File: src/rtl/gpr_write_arbiter.sv
// Shares the GPR write port between the writeback stage and a FIFO of late mul/div results.
// Optional WB_ARB_BYPASS_EN: an empty FIFO on an idle port forwards a mul/div result directly.
module gpr_write_arbiter #(
    parameter int DEPTH        = 2,
    parameter int STARVE_LIMIT = 4
) (
    input  logic        clk,
    input  logic        reset,
    input  logic        wb_we,
    input  logic [4:0]  wb_addr,
    input  logic [31:0] wb_data,
    input  logic        md_valid,
    output logic        md_ready,
    input  logic [4:0]  md_addr,
    input  logic [31:0] md_data,
    output logic        gpr_we,
    output logic [4:0]  gpr_addr,
    output logic [31:0] gpr_data,
    output logic        stall_req,
    output logic [3:0]  md_count
);

    localparam int         PTR_W   = (DEPTH > 1) ? $clog2(DEPTH) : 1;
    localparam logic [3:0] DEPTH_C = 4'(DEPTH);
    localparam logic [3:0] LIMIT_C = 4'(STARVE_LIMIT);

    logic [4:0]       fifo_addr [DEPTH];
    logic [31:0]      fifo_data [DEPTH];
    logic [PTR_W-1:0] wr_ptr;
    logic [PTR_W-1:0] rd_ptr;
    logic [3:0]       count;
    logic [3:0]       starve_cnt;

    logic wb_eff;
    logic fifo_empty;
    logic accept;
    logic drain;
    logic bypass;
    logic push;

    assign md_ready  = (count != DEPTH_C);
    assign stall_req = (starve_cnt >= LIMIT_C);
    assign md_count  = count;

    always_comb begin
        wb_eff     = wb_we && (wb_addr != 5'd0);
        fifo_empty = (count == 4'd0);
        // A handshake to $0 completes but carries nothing worth storing.
        accept     = md_valid && md_ready && (md_addr != 5'd0);
        drain      = !fifo_empty && (stall_req || !wb_eff);
`ifdef WB_ARB_BYPASS_EN
        bypass     = accept && fifo_empty && !stall_req && !wb_eff;
`else
        bypass     = 1'b0;
`endif
        push       = accept && !bypass;
    end

    always_ff @(posedge clk) begin
        if (push) begin
            fifo_addr[wr_ptr] <= md_addr;
            fifo_data[wr_ptr] <= md_data;
        end
    end

    always_ff @(posedge clk) begin
        if (reset) begin
            gpr_we     <= 1'b0;
            gpr_addr   <= 5'd0;
            gpr_data   <= 32'd0;
            wr_ptr     <= '0;
            rd_ptr     <= '0;
            count      <= 4'd0;
            starve_cnt <= 4'd0;
        end else begin
            if (drain) begin
                gpr_we   <= 1'b1;
                gpr_addr <= fifo_addr[rd_ptr];
                gpr_data <= fifo_data[rd_ptr];
                rd_ptr   <= rd_ptr + 1'b1;
            end else if (wb_eff && !stall_req) begin
                gpr_we   <= 1'b1;
                gpr_addr <= wb_addr;
                gpr_data <= wb_data;
            end else if (bypass) begin
                gpr_we   <= 1'b1;
                gpr_addr <= md_addr;
                gpr_data <= md_data;
            end else begin
                gpr_we   <= 1'b0;
            end

            if (push) begin
                wr_ptr <= wr_ptr + 1'b1;
            end

            case ({push, drain})
                2'b10:   count <= count + 4'd1;
                2'b01:   count <= count - 4'd1;
                default: count <= count;
            endcase

            // Counts cycles the head sits blocked; saturates so stall_req holds until the drain.
            if (fifo_empty || drain) begin
                starve_cnt <= 4'd0;
            end else if (starve_cnt < LIMIT_C) begin
                starve_cnt <= starve_cnt + 4'd1;
            end
        end
    end

endmodule

File: config.mk
export PLATFORM = ihp-sg13g2
export DESIGN_NAME = gpr_write_arbiter
export DESIGN_NICKNAME = d
export VERILOG_FILES = /design/src/rtl/gpr_write_arbiter.sv
export SDC_FILE = /design/constraint.sdc
export NUM_CORES = 1
export LEC_CHECK = 0
export BUFFER_PORTS_ARGS = -buffer_cell sg13g2_buf_4
export CORE_UTILIZATION = 52
export DETAILED_ROUTE_END_ITERATION = 12
export PLACE_DENSITY = 0.88
export SLEW_MARGIN = 20
export SYNTH_ARGS = -nofsm -noshare
export SYNTH_HDL_FRONTEND = slang
export SYNTH_SLANG_ARGS = --single-unit
export TNS_END_PERCENT = 10
File: constraint.sdc
create_clock -name clk -period 2.9 [get_ports clk]
set_input_delay 0.145 -clock clk [delete_from_list [all_inputs] [get_ports clk]]
set_output_delay 0.145 -clock clk [all_outputs]
set_load 0.01 [all_outputs]
# --- Word-level counts from Yosys, hierarchy flattened ---
# Memory sizes are Yosys's and may differ from the RTL's. A register that Yosys moved wholly into a read port is not among the register bits.
# Cells that the tools add are included.
word_totals:
  register_bits: 48
  ram_bits: 74
  output_inout_bits: 44
  wordCells: 48
  mem_count: 2
op_classes:
  addsub: 5
  order_cmp: 2
  eq_ne: 3
  n_mux: 13
  reduce_logical: 16
memory_table:
  columns: ["name", "words", "width", "rd", "rd_clocked_by_memory_dff", "write_ports", "line", "source"]
  rows:
  - ["fifo_data", 2, 32, 1, 1, 1, "28", "logic [31:0] fifo_data [DEPTH];"]
  - ["fifo_addr", 2, 5, 1, 1, 1, "27", "logic [4:0] fifo_addr [DEPTH];"]
ops:
  columns: ["cell", "count"]
  rows:
  - ["$mux 32", 2]
  - ["$mux 5", 2]
  - ["$reduce_bool 5->1", 2]
  - ["$add 4x1->4 const B", 2]
  - ["$mux 1", 8]
  - ["$pmux 4 s2", 1]
  - ["$logic_and 1x1->1", 5]
  - ["$ge 4x3->1 const B", 1]
  - ["$logic_not 4->1", 1]
  - ["$lt 4x3->1 const B", 1]
  - ["$ne 4x2->1 const B", 1]
  - ["$reduce_bool 2->1", 2]
  - ["$sub 4x1->4 const B", 1]
  - ["$logic_not 1->1", 3]
  - ["$add 1x1->1 const B", 2]
  - ["$eq 2x1->1 const B", 1]
  - ["$eq 2x2->1 const B", 1]
  - ["$logic_or 1x1->1", 2]
  - ["$reduce_or 2->1", 1]

# --- Depth between registers and ports, before layout ---
# Gate-level depths: netlist of the first run.
logic_depth:
  depth_word: 7
  ltp_mapped: 9
  mapped_depth_nobuf: 5

# --- Worst setup path after synthesis of the first run ---
# No wires, ideal clock.
synth_timing:
  path_type: "register to register"
  startpoint: "register count[1], in the netlist md_count[1]"
  endpoint: "memory fifo_addr[0][0]"
  arrival_ns: 1.038
  setup_slack_ns: 1.744
  path_stages_with_launch: 9
  cell_sequence: "dfrbpq_1 buf_8 nor2b_1 a221oi_1 buf_4 nand2b_2 buf_8 buf_8 mux2_1"
synth_via:
  elab_chain_len: 5
synth_lines:
  columns: ["item", "line", "source"]
  rows:
  - ["start: declaration", "31", "logic [3:0] count;"]
  - ["start signal: assignment", "98", "2'b10: count <= count + 4'd1;"]
  - ["start signal: assignment", "99", "2'b01: count <= count - 4'd1;"]
  - ["start signal: assignment", "100", "default: count <= count;"]
  - ["$ne 4x2->1", "41", "assign md_ready = (count != DEPTH_C);"]
  - ["$logic_and 1x1->1 (2 in a row)", "49", "accept = md_valid && md_ready && (md_addr != 5'd0);"]
  - ["$mux 1", "60", "if (push) begin"]
  - ["$mux 1 (not written as such)", "61", "fifo_addr[wr_ptr] <= md_addr;"]
  - ["end: declaration", "27", null]
# No other way between the ends.

# --- Final worst setup path of the first run ---
layout_timing:
  startpoint: "register starve_cnt[3]"
  endpoint: "register gpr_data[26]"
layout_via:
  elab_chain_len: 4
layout_lines:
  columns: ["item", "line", "source"]
  rows:
  - ["start: declaration", "32", "logic [3:0] starve_cnt;"]
  - ["start signal: assignment", "107", "starve_cnt <= starve_cnt + 4'd1;"]
  - ["$ge 4x3->1 (*)", "42", "assign stall_req = (starve_cnt >= LIMIT_C);"]
  - ["$logic_or 1x1->1 or $logic_not 1->1 (tied branches)", "50, 81", null]
  - ["$logic_and 1x1->1 (on tied branches)", "50, 81", null]
  - ["$mux 32 or $reduce_bool 2->1 (tied branches)", null, null]
  - ["end signal: assignment", "79", "gpr_data <= fifo_data[rd_ptr];"]
  - ["end signal: assignment", "84", "gpr_data <= wb_data;"]
  - ["end signal: assignment", "88", "gpr_data <= md_data;"]
  - ["end: declaration", "18", "output logic [31:0] gpr_data,"]
# Every way passes the cells marked *; elsewhere a longest branch is shown, timed or not.
# A chain may end at the register's enable or synchronous reset.

==> out/metrics.yaml, run 1 <==
hpwl_mm: 16.8
grt_overflow_total: 0
drive_above_1_share: 0.185
cts_resized: 0
num_tap_cells: 0
required_ps: 3130
cts_root_buf: "buf_8"
die_x_um: 178
worstPathMaxFanout: 8
drc_errors: 0
max_slew.worst_pin.slew_ps: 394
layout_common_cells: "123 x dfrbpq_1, 123 x tiehi, 121 x buf_4"
cp_data_arrival_time_ps: 1930
syn_area_per_cell_um2: 19.0
grt_pass1_vias: 5499
seq_area_um2: 6030
viasPerCell: 5.57
fill_cells: 678
grt_setup_unrepaired: "no"
fmax_mhz: 588
start_kind: "flop"
antenna_left: 0
cts-hold-fix-buffers: 74
syn_inst: 558
setup_violations: 0
grt_use_total: 0.112
slowest_stage: "nor2_1"
yosysWarnings: 1
die_h_um: 178
setup_tns_ps: 0
total_power_mw: 7.99
io_pins: 122
syn_area_um2: 10600
drt-metal2-wl_mm: 14.3
first_iter_violations: 295
violations: "max-fanout violations"
vias: 5230
wl_metal4_mm: 1.39
syn2layout_area_growth_pct: 50.0
core_area_um2: 19900
antennaDiodeCount: 0
crit_type: "flop to flop"
drt_wl_total_mm: 25.6
min_path_cells: 3
cts_sinks: 123
grt_max_degree: 17
start_util: 0.533
cts_buffers: 49
gp_congestion: 0.544
r2r-end: "gpr_data[26]"
portBuffers: 121
synth.distinct_cells: 27
utilization: 0.799
clock_skew_ps: 7.73
power.density_nw_per_um2: 503
post-cts-setup-buffer-count: 0
grt_pass1_wl_mm: 39.5
nets: 1014
hold_path_class: "input port to flop"
cts_tree: "done"
min_from: "md_addr[2]"
synth-seq-cells: 123
multi_input_area_um2: 4030
synth_seq_area_share: 0.569
maxCapViolCount: 0
clockBufferDepth: 3
hold_end: "fifo_addr[0][2]"
htreeDepth: 5
period_share: 0.586
wire_per_inst_um: 27.3
period_minus_slack_ps: 1700
drv_fanout: 1
worstPathCellList: "nor2_1 -> nand2_1 -> nor2_1 -> buf_1 -> buf_1 -> nand2_1 -> a21oi_1"
dieArea_um2: 31600
worst_r2r_path_depth: 7
antenna_found_initial: 0
cp-end-kind: "flop"
dr.pass1.iters: 4
finalHoldViolCount: 0
timing.reg2reg.setup_slack_ps: 1200
route.metal3.wl_mm: 9.90
p_leak_nw: 420
max_slew_margin: 0.843
outcome: "finished with violations"
insertion_delay_ps: 360
r2r-start: "starve_cnt[3]"
slew_violations: 0
slowest_delay_ps: 360
ir_drop_mv: 5.66
placementRows: 37
clkSlewWorstSetupHoldPaths_ps: 30
-- where the power goes --
group	total [mW]	switching (mW)	internal [mW]
Combinational	2.15	1.06	1.09
Clock	2.30	0.660	1.64
Sequential	3.54	0.281	3.26
Total	7.99	2.00	5.99
-- state kept, by name (all words and copies together), names as in the netlist, named ones only --
name	flops
fifo_addr	10
fifo_data	64
gpr_addr	5
gpr_data	32
gpr_we	1
md_count	4
rd_ptr	1
starve_cnt	4
wr_ptr	1
-- layer usage --
| layer | GRT usage | part of all wire |
|---|---|---|
| Metal2 | 0.301 | 0.56 |
| Metal3 | 0.154 | 0.39 |
| Metal4 | 0.00905 | 0.054 |
| Metal5 | 0 | 0.0017 |
-- Yosys cell counts, drive strengths merged --
cell type | number | area [um^2]
o21ai | 40 | 363
inv | 5 | 27.2
nor4 | 6 | 65.3
mux2 | 78 | 1420
xor2 | 2 | 29.0
or4 | 1 | 14.5
dfrbpq | 123 | 6030
a22oi | 1 | 10.8
or3 | 1 | 12.7
or2 | 2 | 18.1
buf | 44 | 486
xnor2 | 3 | 43.5
tielo | 1 | 7.26
nor2 | 10 | 72.6
nand2 | 116 | 846
nand4 | 1 | 10.9
a221oi | 1 | 14.5
nor2b | 43 | 390
tiehi | 1 | 7.26
nand2b | 2 | 23.6
nand3 | 1 | 9.07
a21oi | 76 | 689
-- cells by family (layout without fill, tap and decap cells) --
| group | count (synthesis) | count (layout) | synth area share |
|---|---|---|---|
| AO/OA/AOI/OAI | 118 | 118 | 0.102 |
| XOR/XNOR | 5 | 5 | 0.00686 |
| buffers and inverters | 49 | 308 | 0.0485 |
| flip-flops | 123 | 123 | 0.569 |
| multiplexers | 78 | 78 | 0.134 |
| other | 2 | 124 | 0.00137 |
| AND/OR/NAND/NOR | 183 | 183 | 0.138 |
-- worst max-delay path, delay by kind of cell (launching register included) --
family                 cells  cell delay (ps)
and+or+nand+nor            4              790
AOI/OAI and AO/OA          1               70
buffers and inverters      2              520
DFF                        1              180
-- per-stage QoR --
step / area [um^2] / setup WS [ps] / instances / hold slack, ps
3_5_place_dp: 13100 / 1260 / 811 / 286
4_1_cts: 15900 / 1240 / 939 / 8.56
6_report: 15900 / 1200 / 939 / 24.5
3_3_place_gp: 13100 / 1320 / 811 / 270
2_1_floorplan: 11500 / 1740 / 680 / 251
5_1_grt: 15900 / 1060 / 939 / 9.77
-- worst max path at each step --
| stage | from | to | slack (ps) | cells past startpoint |
|---|---|---|---|---|
| CTS | starve_cnt[3] | gpr_data[24] | 1240 | 7 |
| finish | starve_cnt[3] | gpr_data[26] | 1200 | 7 |
| detailed placement | starve_cnt[3] | gpr_data[24] | 1260 | 7 |
| global placement | starve_cnt[3] | gpr_data[19] | 1320 | 7 |
| global route | starve_cnt[3] | gpr_data[26] | 1060 | 7 |
| floorplan | md_count[1] | fifo_addr[0][0] | 1740 | 8 |
-- cell type report --
cell class | instances | share of cell area
tie cells | 124 | 0.0567
clock inverters | 5 | 0.00171
repair buffers | 249 | 0.212
flip-flops and latches | 123 | 0.380
inverters | 5 | 0.00171
multi-input cells | 384 | 0.254
clock buffers | 49 | 0.0948
Power figures use the tool's default switching activity.
==> inputs of run 2 (changes only) <==
--- a/config.mk
+++ b/config.mk
@@ -5,10 +5,11 @@
 export SDC_FILE = /design/constraint.sdc
 export NUM_CORES = 1
 export LEC_CHECK = 0
+export ABC_AREA = 1
 export BUFFER_PORTS_ARGS = -buffer_cell sg13g2_buf_4
-export CORE_UTILIZATION = 52
+export CORE_UTILIZATION = 50
 export DETAILED_ROUTE_END_ITERATION = 12
-export PLACE_DENSITY = 0.88
+export PLACE_DENSITY = 0.89
 export SLEW_MARGIN = 20
 export SYNTH_ARGS = -nofsm -noshare
 export SYNTH_HDL_FRONTEND = slang
==> constraint.sdc (replaced) <==
create_clock -name clk -period 1.5 [get_ports clk]
set_input_delay 0.075 -clock clk [delete_from_list [all_inputs] [get_ports clk]]
set_output_delay 0.075 -clock clk [all_outputs]
set_load 0.01 [all_outputs]
==> run 2 against run 1 <==
  * The flow still finishes with violations (max-fanout violations)
  * Combinational power is 61% higher
  * Critical path depth is 2 higher
  * Via count is 14% higher
  * Register-to-register slack worse by 1100 ps
  * Power is 84% higher
  * Maximum frequency is 19% higher
  * Synthesized cell count is 2.5% higher
  * Sequential cell count stayed put
  * Die area is 0.85% higher
  * Area after synthesis is 2.8% lower
  * Critical endpoint is now gpr_data[0]
  * Largest cell class unchanged
  * Largest power group unchanged
  * Highest routed layer unchanged
==> out/metrics.yaml, run 2 <==
cts_buffers: 49  # unchanged
finalHoldViolCount: 0  # unchanged
syn_area_per_cell_um2: 18.0  # -5.2%
synth_common_cells: "123 x dfrbpq_1, 114 x nand2_1, 93 x o21ai_1"
r2r-start: "md_count[2]"
grt_max_degree: 17  # unchanged
cts_tree: "done"
nets: 1037  # +2.3%
core_area_um2: 20000  # +0.68%
die_x_um: 178  # +0.42%
max_slew_margin: 0.900  # +0.0575
antenna_left: 0  # unchanged
hpwl_mm: 16.0  # -4.9%
outcome: "finished with violations"
start_util: 0.514  # -0.0185
r2r-end: "gpr_data[0]"
fmax_mhz: 700  # +19%
dieArea_um2: 31800  # +0.85%
top_register: "fifo_data"
min_path_cells: 4  # +1
crit_type: "flop to flop"
period_share: 0.952  # +0.365
drive_above_1_share: 0.219  # +0.0340
violations: "max-fanout violations"
required_ps: 1720  # -1410 ps
antenna_found_initial: 0  # unchanged
place_ws_ps: 171  # -1090 ps
ys.flop_type: "dfrbpq_1"
syn2layout_area_growth_pct: 53.0
vias: 5969  # +14%
maxCapViolCount: 0  # unchanged
grt_overflow_total: 0  # unchanged
setup_violations: 0  # unchanged
worst_slack_ps: 72.2  # -1130 ps
layout_common_cells: "125 x buf_4, 123 x tiehi, 122 x dfrbpq_1"
antennaDiodeCount: 0  # unchanged
cp-end-kind: "flop"
drv_fanout: 1  # unchanged
cts_root_buf: "buf_8"
synth-seq-cells: 123  # unchanged
first_iter_violations: 563  # +91%
clock_skew_ps: 11.1  # +3.36 ps
wire_per_inst_um: 31.5  # +16%
io_pins: 122  # unchanged
worstPathMaxFanout: 8  # unchanged
p_leak_nw: 446  # +6.3%
synthMostInstantiatedCell: "dfrbpq_1"
min_from: "wb_we"
total_power_mw: 14.7  # +84%
synthTopCellsByArea: "dfrbpq_1 59%, o21ai_1 8.2%, nand2_1 8.0%"
viasPerCell: 6.20  # +11%
setup_tns_ps: 0  # unchanged
max_slew.worst_pin.slew_ps: 250  # -144 ps
fill_cells: 662  # -2.4%
yosysWarnings: 1  # unchanged
clockBufferDepth: 3  # unchanged
grt_pass1_wl_mm: 42.8  # +8.4%
num_tap_cells: 0  # unchanged
power.density_nw_per_um2: 932  # +85%
synth_seq_area_share: 0.586  # +0.0166
dr.pass1.iters: 5  # +1
largest_register_ffs: 64  # unchanged
ir_drop_mv: 16.4  # +190%
synth.distinct_cells: 28  # +3.7%
slew_violations: 0  # unchanged
portBuffers: 121  # unchanged
grt_use_total: 0.122  # +0.0107
syn_inst: 572  # +2.5%
cp_data_arrival_time_ps: 1650  # -280 ps
insertion_delay_ps: 370  # about the same
timing.reg2reg.setup_slack_ps: 70  # -1130 ps
die_h_um: 178  # +0.42%
dpl_cell_area_um2: 12900  # -1.4%
grt_pass1_vias: 5703  # +3.7%
drc_errors: 0  # unchanged
placementRows: 37  # unchanged
hold_path_class: "input port to flop"
htreeDepth: 5  # unchanged
synth_top_cell_area_share: 0.586  # +0.0166
period_minus_slack_ps: 1430  # -273 ps
clkSlewWorstSetupHoldPaths_ps: 30  # about the same
finalInstanceArea_um2: 15700  # -0.89%
post-synth-top-area-cell: "dfrbpq_1"
syn_area_um2: 10300  # -2.8%
cts_sinks: 123  # unchanged
gp_congestion: 0.519  # -4.5%
start_kind: "flop"
largestRegisters: "fifo_data x64, gpr_data x32, fifo_addr x10"
final_common_cell: "buf_4"
worst_r2r_path_depth: 9  # +2
hold_end: "gpr_addr[3]"
drt_wl_total_mm: 30.3  # +18%
run 2: changes by cell type after synthesis, sizes merged, moves of 4 or more:
cell and delta:
nand3 +5, nor2b -37, nor4 -6, nor3 +5, mux2 -40, a22oi +27, buf -6, nor2 +4
inv +43, a21oi -31, o21ai +53
run 2: worst max-delay path by stage:
stage                      startpoint  slack [ps]               end  cells past startpoint
after floorplan           md_count[0]         310  fifo_data[1][27]                      8
after global routing      md_count[2]         -50       gpr_data[0]                      9
after CTS                 md_count[0]          60   fifo_data[0][3]                      8
after global placement    md_count[2]         230      gpr_data[28]                      9
after detailed placement  md_count[2]         170   fifo_data[0][4]                      8
final                     md_count[2]          70       gpr_data[0]                      9
run 2: final cells by class:
type | instances | area [um^2] | area share
multi-input cells | 361 | 3530 | 0.224
clock buffers | 49 | 1500 | 0.0956
inverters | 48 | 279 | 0.0178
clock inverters | 5 | 27.2 | 0.00173
flip-flops and latches | 123 | 6030 | 0.383
repair buffers | 252 | 3470 | 0.220
tie cells | 124 | 900 | 0.0572
run 2: timing repair:
item | in CTS | in global routing
resized for setup | 0 | 5
setup buffers | 0 | 2
hold endpoints to repair | 111 | 0
hold buffers | 75 | 0
setup endpoints to repair | 0 | 18
run 2: logic make-up after synthesis:
family,Yosys count,synth area share
DFF,123,0.586
AOI/OAI and AO/OA,167,0.154
buffers and inverters,86,0.0701
muxes,38,0.0671
and+or+nand+nor,153,0.117
other,2,0.00141
xor gates and xnor gates,3,0.00424
run 2: power breakdown:
group / switching, mW / internal [mW] / total, mW
sequential: 0.491 / 6.18 / 6.67
clock: 1.36 / 3.17 / 4.53
combinational: 1.93 / 1.53 / 3.47
run 2: critical path, stage by stage, from the launching register on:
cell and delay, ps:
dfrbpq_1 230, nor2_2 90, nand2_1 80, nor2_2 100, inv_1 90, nor2_2 170
buf_2 170, buf_4 140, a22oi_1 80, a21oi_1 140
run 2: per-layer routing:
| metal | wire length (um) | track usage | share of wire | up-vias |
|---|---|---|---|---|
| Metal5 | 12 | 0 | 0.00040 | - |
| Metal4 | 4050 | 0.0216 | 0.13 | 2 |
| Metal2 | 15600 | 0.330 | 0.51 | 2825 |
| Metal3 | 10700 | 0.159 | 0.35 | 460 |
| Metal1 | - | - | - | 2682 |
run 2: through the flow:
step                hold WS, ps  cells  utilization
finish                     78.1    962        0.786
global route               73.1    962        0.786
CTS                        51.2    960        0.785
detailed placement          239    831        0.647
global placement            239    831        0.647
floorplan                   174    694            -
==> inputs of run 3 (changes only) <==
--- a/config.mk
+++ b/config.mk
@@ -9,6 +9,7 @@
 export BUFFER_PORTS_ARGS = -buffer_cell sg13g2_buf_4
 export CORE_UTILIZATION = 50
 export DETAILED_ROUTE_END_ITERATION = 12
+export GPL_ROUTABILITY_DRIVEN = 0
 export PLACE_DENSITY = 0.89
 export SLEW_MARGIN = 20
 export SYNTH_ARGS = -nofsm -noshare
==> constraint.sdc (replaced) <==
create_clock -name clk -period 1.5 [get_ports clk]
set_input_delay 0.225 -clock clk [delete_from_list [all_inputs] [get_ports clk]]
set_output_delay 0.225 -clock clk [all_outputs]
set_load 0.01 [all_outputs]
==> run 3 against run 2 <==
  * The flow still finishes with violations (max-fanout violations)
  * Sequential share of layout area up 3.1 points
  * Register-to-register slack better by 110 ps
  * Combinational power down 12%
  * Non-clock buffer count down 71
  * Worst hold slack worse by 46 ps
  * Core utilization down 6.0 points
  * Power down 4.0%
  * Sequential power down 1%
  * Clock-buffer cell count unchanged
  * Sequential cell count unchanged
  * First-iteration DRC count down 57%
  * Critical path type unchanged
  * Critical endpoint is now fifo_data[1][26]
  * Largest power group unchanged
==> out/metrics.yaml, run 3 (synthesis gave the netlist of run 2 again) <==
outcome: "finished with violations"
violations: "max-fanout violations"
grt_setup_unrepaired: "no"
start_util: 0.514  # unchanged
drc_errors: 0  # unchanged
drive_above_1_share: 0.229  # +0.00962
crit_family: "buffers and inverters"
setup_violations: 0  # unchanged
insertion_delay_ps: 360  # about the same
cts_buffers: 49  # unchanged
timing.reg2reg.setup_slack_ps: 180  # +110 ps
r2r-start: "md_count[0]"
clock_skew_ps: 7.41  # -3.68 ps
htreeDepth: 5  # unchanged
fmax_mhz: 757  # +8.1%
hold_path_class: "input port to flop"
crit_path_start: "md_count[0]"
cts_root_buf: "buf_8"
drt-metal2-wl_mm: 11.9  # -23%
hold_slack_ps: 31.7  # -46.4 ps
period_share: 0.881  # -0.0711
first_iter_violations: 243  # -57%
fill_cells: 865  # +31%
core_area_um2: 20000  # unchanged
setup_tns_ps: 0  # unchanged
grt_use_total: 0.0932  # -0.0292
portBuffers: 121  # unchanged
place_ws_ps: 144  # -26.5 ps
antenna_found_initial: 0  # unchanged
top_register: "fifo_data"
dieArea_um2: 31800  # unchanged
antennaDiodeCount: 0  # unchanged
antenna_left: 0  # unchanged
crit_type: "flop to flop"
vias: 4765  # -20%
viasPerCell: 5.35  # -14%
max_slew.worst_pin.slew_ps: 214  # -36.0 ps
syn2layout_area_growth_pct: 41.4
finalHoldViolCount: 0  # unchanged
grt_pass1_wl_mm: 33.3  # -22%
route.metal3.wl_mm: 8.71  # -19%
finalInstanceArea_um2: 14500  # -7.6%
power.density_nw_per_um2: 969  # +3.9%
slew_violations: 0  # unchanged
slowest_delay_ps: 250  # +20 ps
largest_register_ffs: 64  # unchanged
worst_r2r_path_depth: 7  # -2
cp_data_arrival_time_ps: 1560  # -90 ps
drt_wl_total_mm: 21.4  # -30%
cts_sinks: 123  # unchanged
grt_pass1_vias: 4904  # -14%
die_x_um: 178  # unchanged
placementRows: 37  # unchanged
die_h_um: 178  # unchanged
required_ps: 1740  # +20 ps
cts_tree: "done"
worst_slack_ps: 179  # +107 ps
max_slew_margin: 0.915  # +0.0143
crit_path_end: "fifo_data[1][26]"
largestRegisters: "fifo_data x64, gpr_data x32, fifo_addr x10"
worst_path_most_repeated_cell: "nand3_1"
r2r-end: "fifo_data[1][26]"
dpl_cell_area_um2: 13000  # +0.31%
ir_drop_mv: 46.7  # +180%
dr.pass1.iters: 4  # -1
grt_max_degree: 17  # unchanged
clockBufferDepth: 3  # unchanged
cp-end-kind: "flop"
worstPathMaxFanout: 7  # -1
io_pins: 122  # unchanged
period_minus_slack_ps: 1320  # -107 ps
worstPathCellList: "inv_2 -> nand3_1 -> nand3_1 -> nor2_1 -> buf_8 -> buf_1 -> mux2_1"
wire_per_inst_um: 24.0  # -24%
slowest_stage: "dfrbpq_1"
drv_fanout: 1  # unchanged
cp.depth: 7  # -2
wl_metal4_um: 739  # -82%
maxCapViolCount: 0  # unchanged
layout_common_cells: "123 x dfrbpq_1, 123 x tiehi, 121 x buf_4"
hpwl_mm: 15.8  # -0.90%
critPathBufInv: 3  # unchanged
num_tap_cells: 0  # unchanged
start_kind: "flop"
p_leak_nw: 468  # +4.9%
grt_overflow_total: 0  # unchanged
nets: 966  # -6.8%
clkSlewWorstSetupHoldPaths_ps: 20  # about the same
run 3: cell count changes in the layout (fill, tap and decap cells not counted), sizes merged:
cell / delta
dlygate4sd3: -74
buf: +3
run 3: layer usage:
layer   track usage  vias to the layer above  part of all wire
Metal1            -                     2535                 -
Metal5            0                        -                 0
Metal2        0.247                     2122              0.56
Metal4      0.00114                        0             0.035
Metal3        0.136                      108              0.41
run 3: cell type report:
| type | instances | area [um^2] | share of cell area |
|---|---|---|---|
| clock buffers | 49 | 1500 | 0.103 |
| clock inverters | 5 | 27.2 | 0.00187 |
| inverters | 48 | 279 | 0.0192 |
| multi-input cells | 361 | 3530 | 0.242 |
| flip-flops and latches | 123 | 6030 | 0.414 |
| tie cells | 124 | 900 | 0.0619 |
| repair buffers | 181 | 2280 | 0.157 |
run 3: worst min-delay path, delay by kind of cell:
family / cells / cell delay [ps]
and+or+nand+nor: 1 / 40
buffers and inverters: 1 / 60
AOI/OAI and AO/OA: 1 / 40
run 3: timing repair:
action | 4_1_cts | 5_1_grt
endpoints found under the hold margin | 0 | 1
resized for setup | 0 | 1
hold buffers | 0 | 1
setup buffers | 0 | 0
setup endpoints to repair | 0 | 4
run 3: per-stage QoR:
stage | instances | total power [mW] | utilization
detailed placement | 836 | 9.61 | 0.649
global placement | 836 | 9.49 | 0.649
global route | 891 | 14.7 | 0.727
floorplan | 694 | 8.42 | -
finish | 891 | 14.1 | 0.727
CTS | 890 | 14.1 | 0.726
run 3: power by group:
group,switching [mW],total (mW),internal [mW]
logic,1.63,3.07,1.44
clock network,1.25,4.41,3.16
registers,0.425,6.60,6.17
run 3: worst min-delay path by stage:
stage / start / endpoint / slack (ps) / cells after the start
6_report: md_data[20] / fifo_data[1][20] / 30 / 3
5_1_grt: md_data[2] / fifo_data[0][2] / 9 / 3
3_5_place_dp: rd_ptr / flop / 280 / 1
3_3_place_gp: rd_ptr / rd_ptr / 270 / 1
2_1_floorplan: rd_ptr / flop / 260 / 1
4_1_cts: reset / gpr_addr[1] / 10 / 2
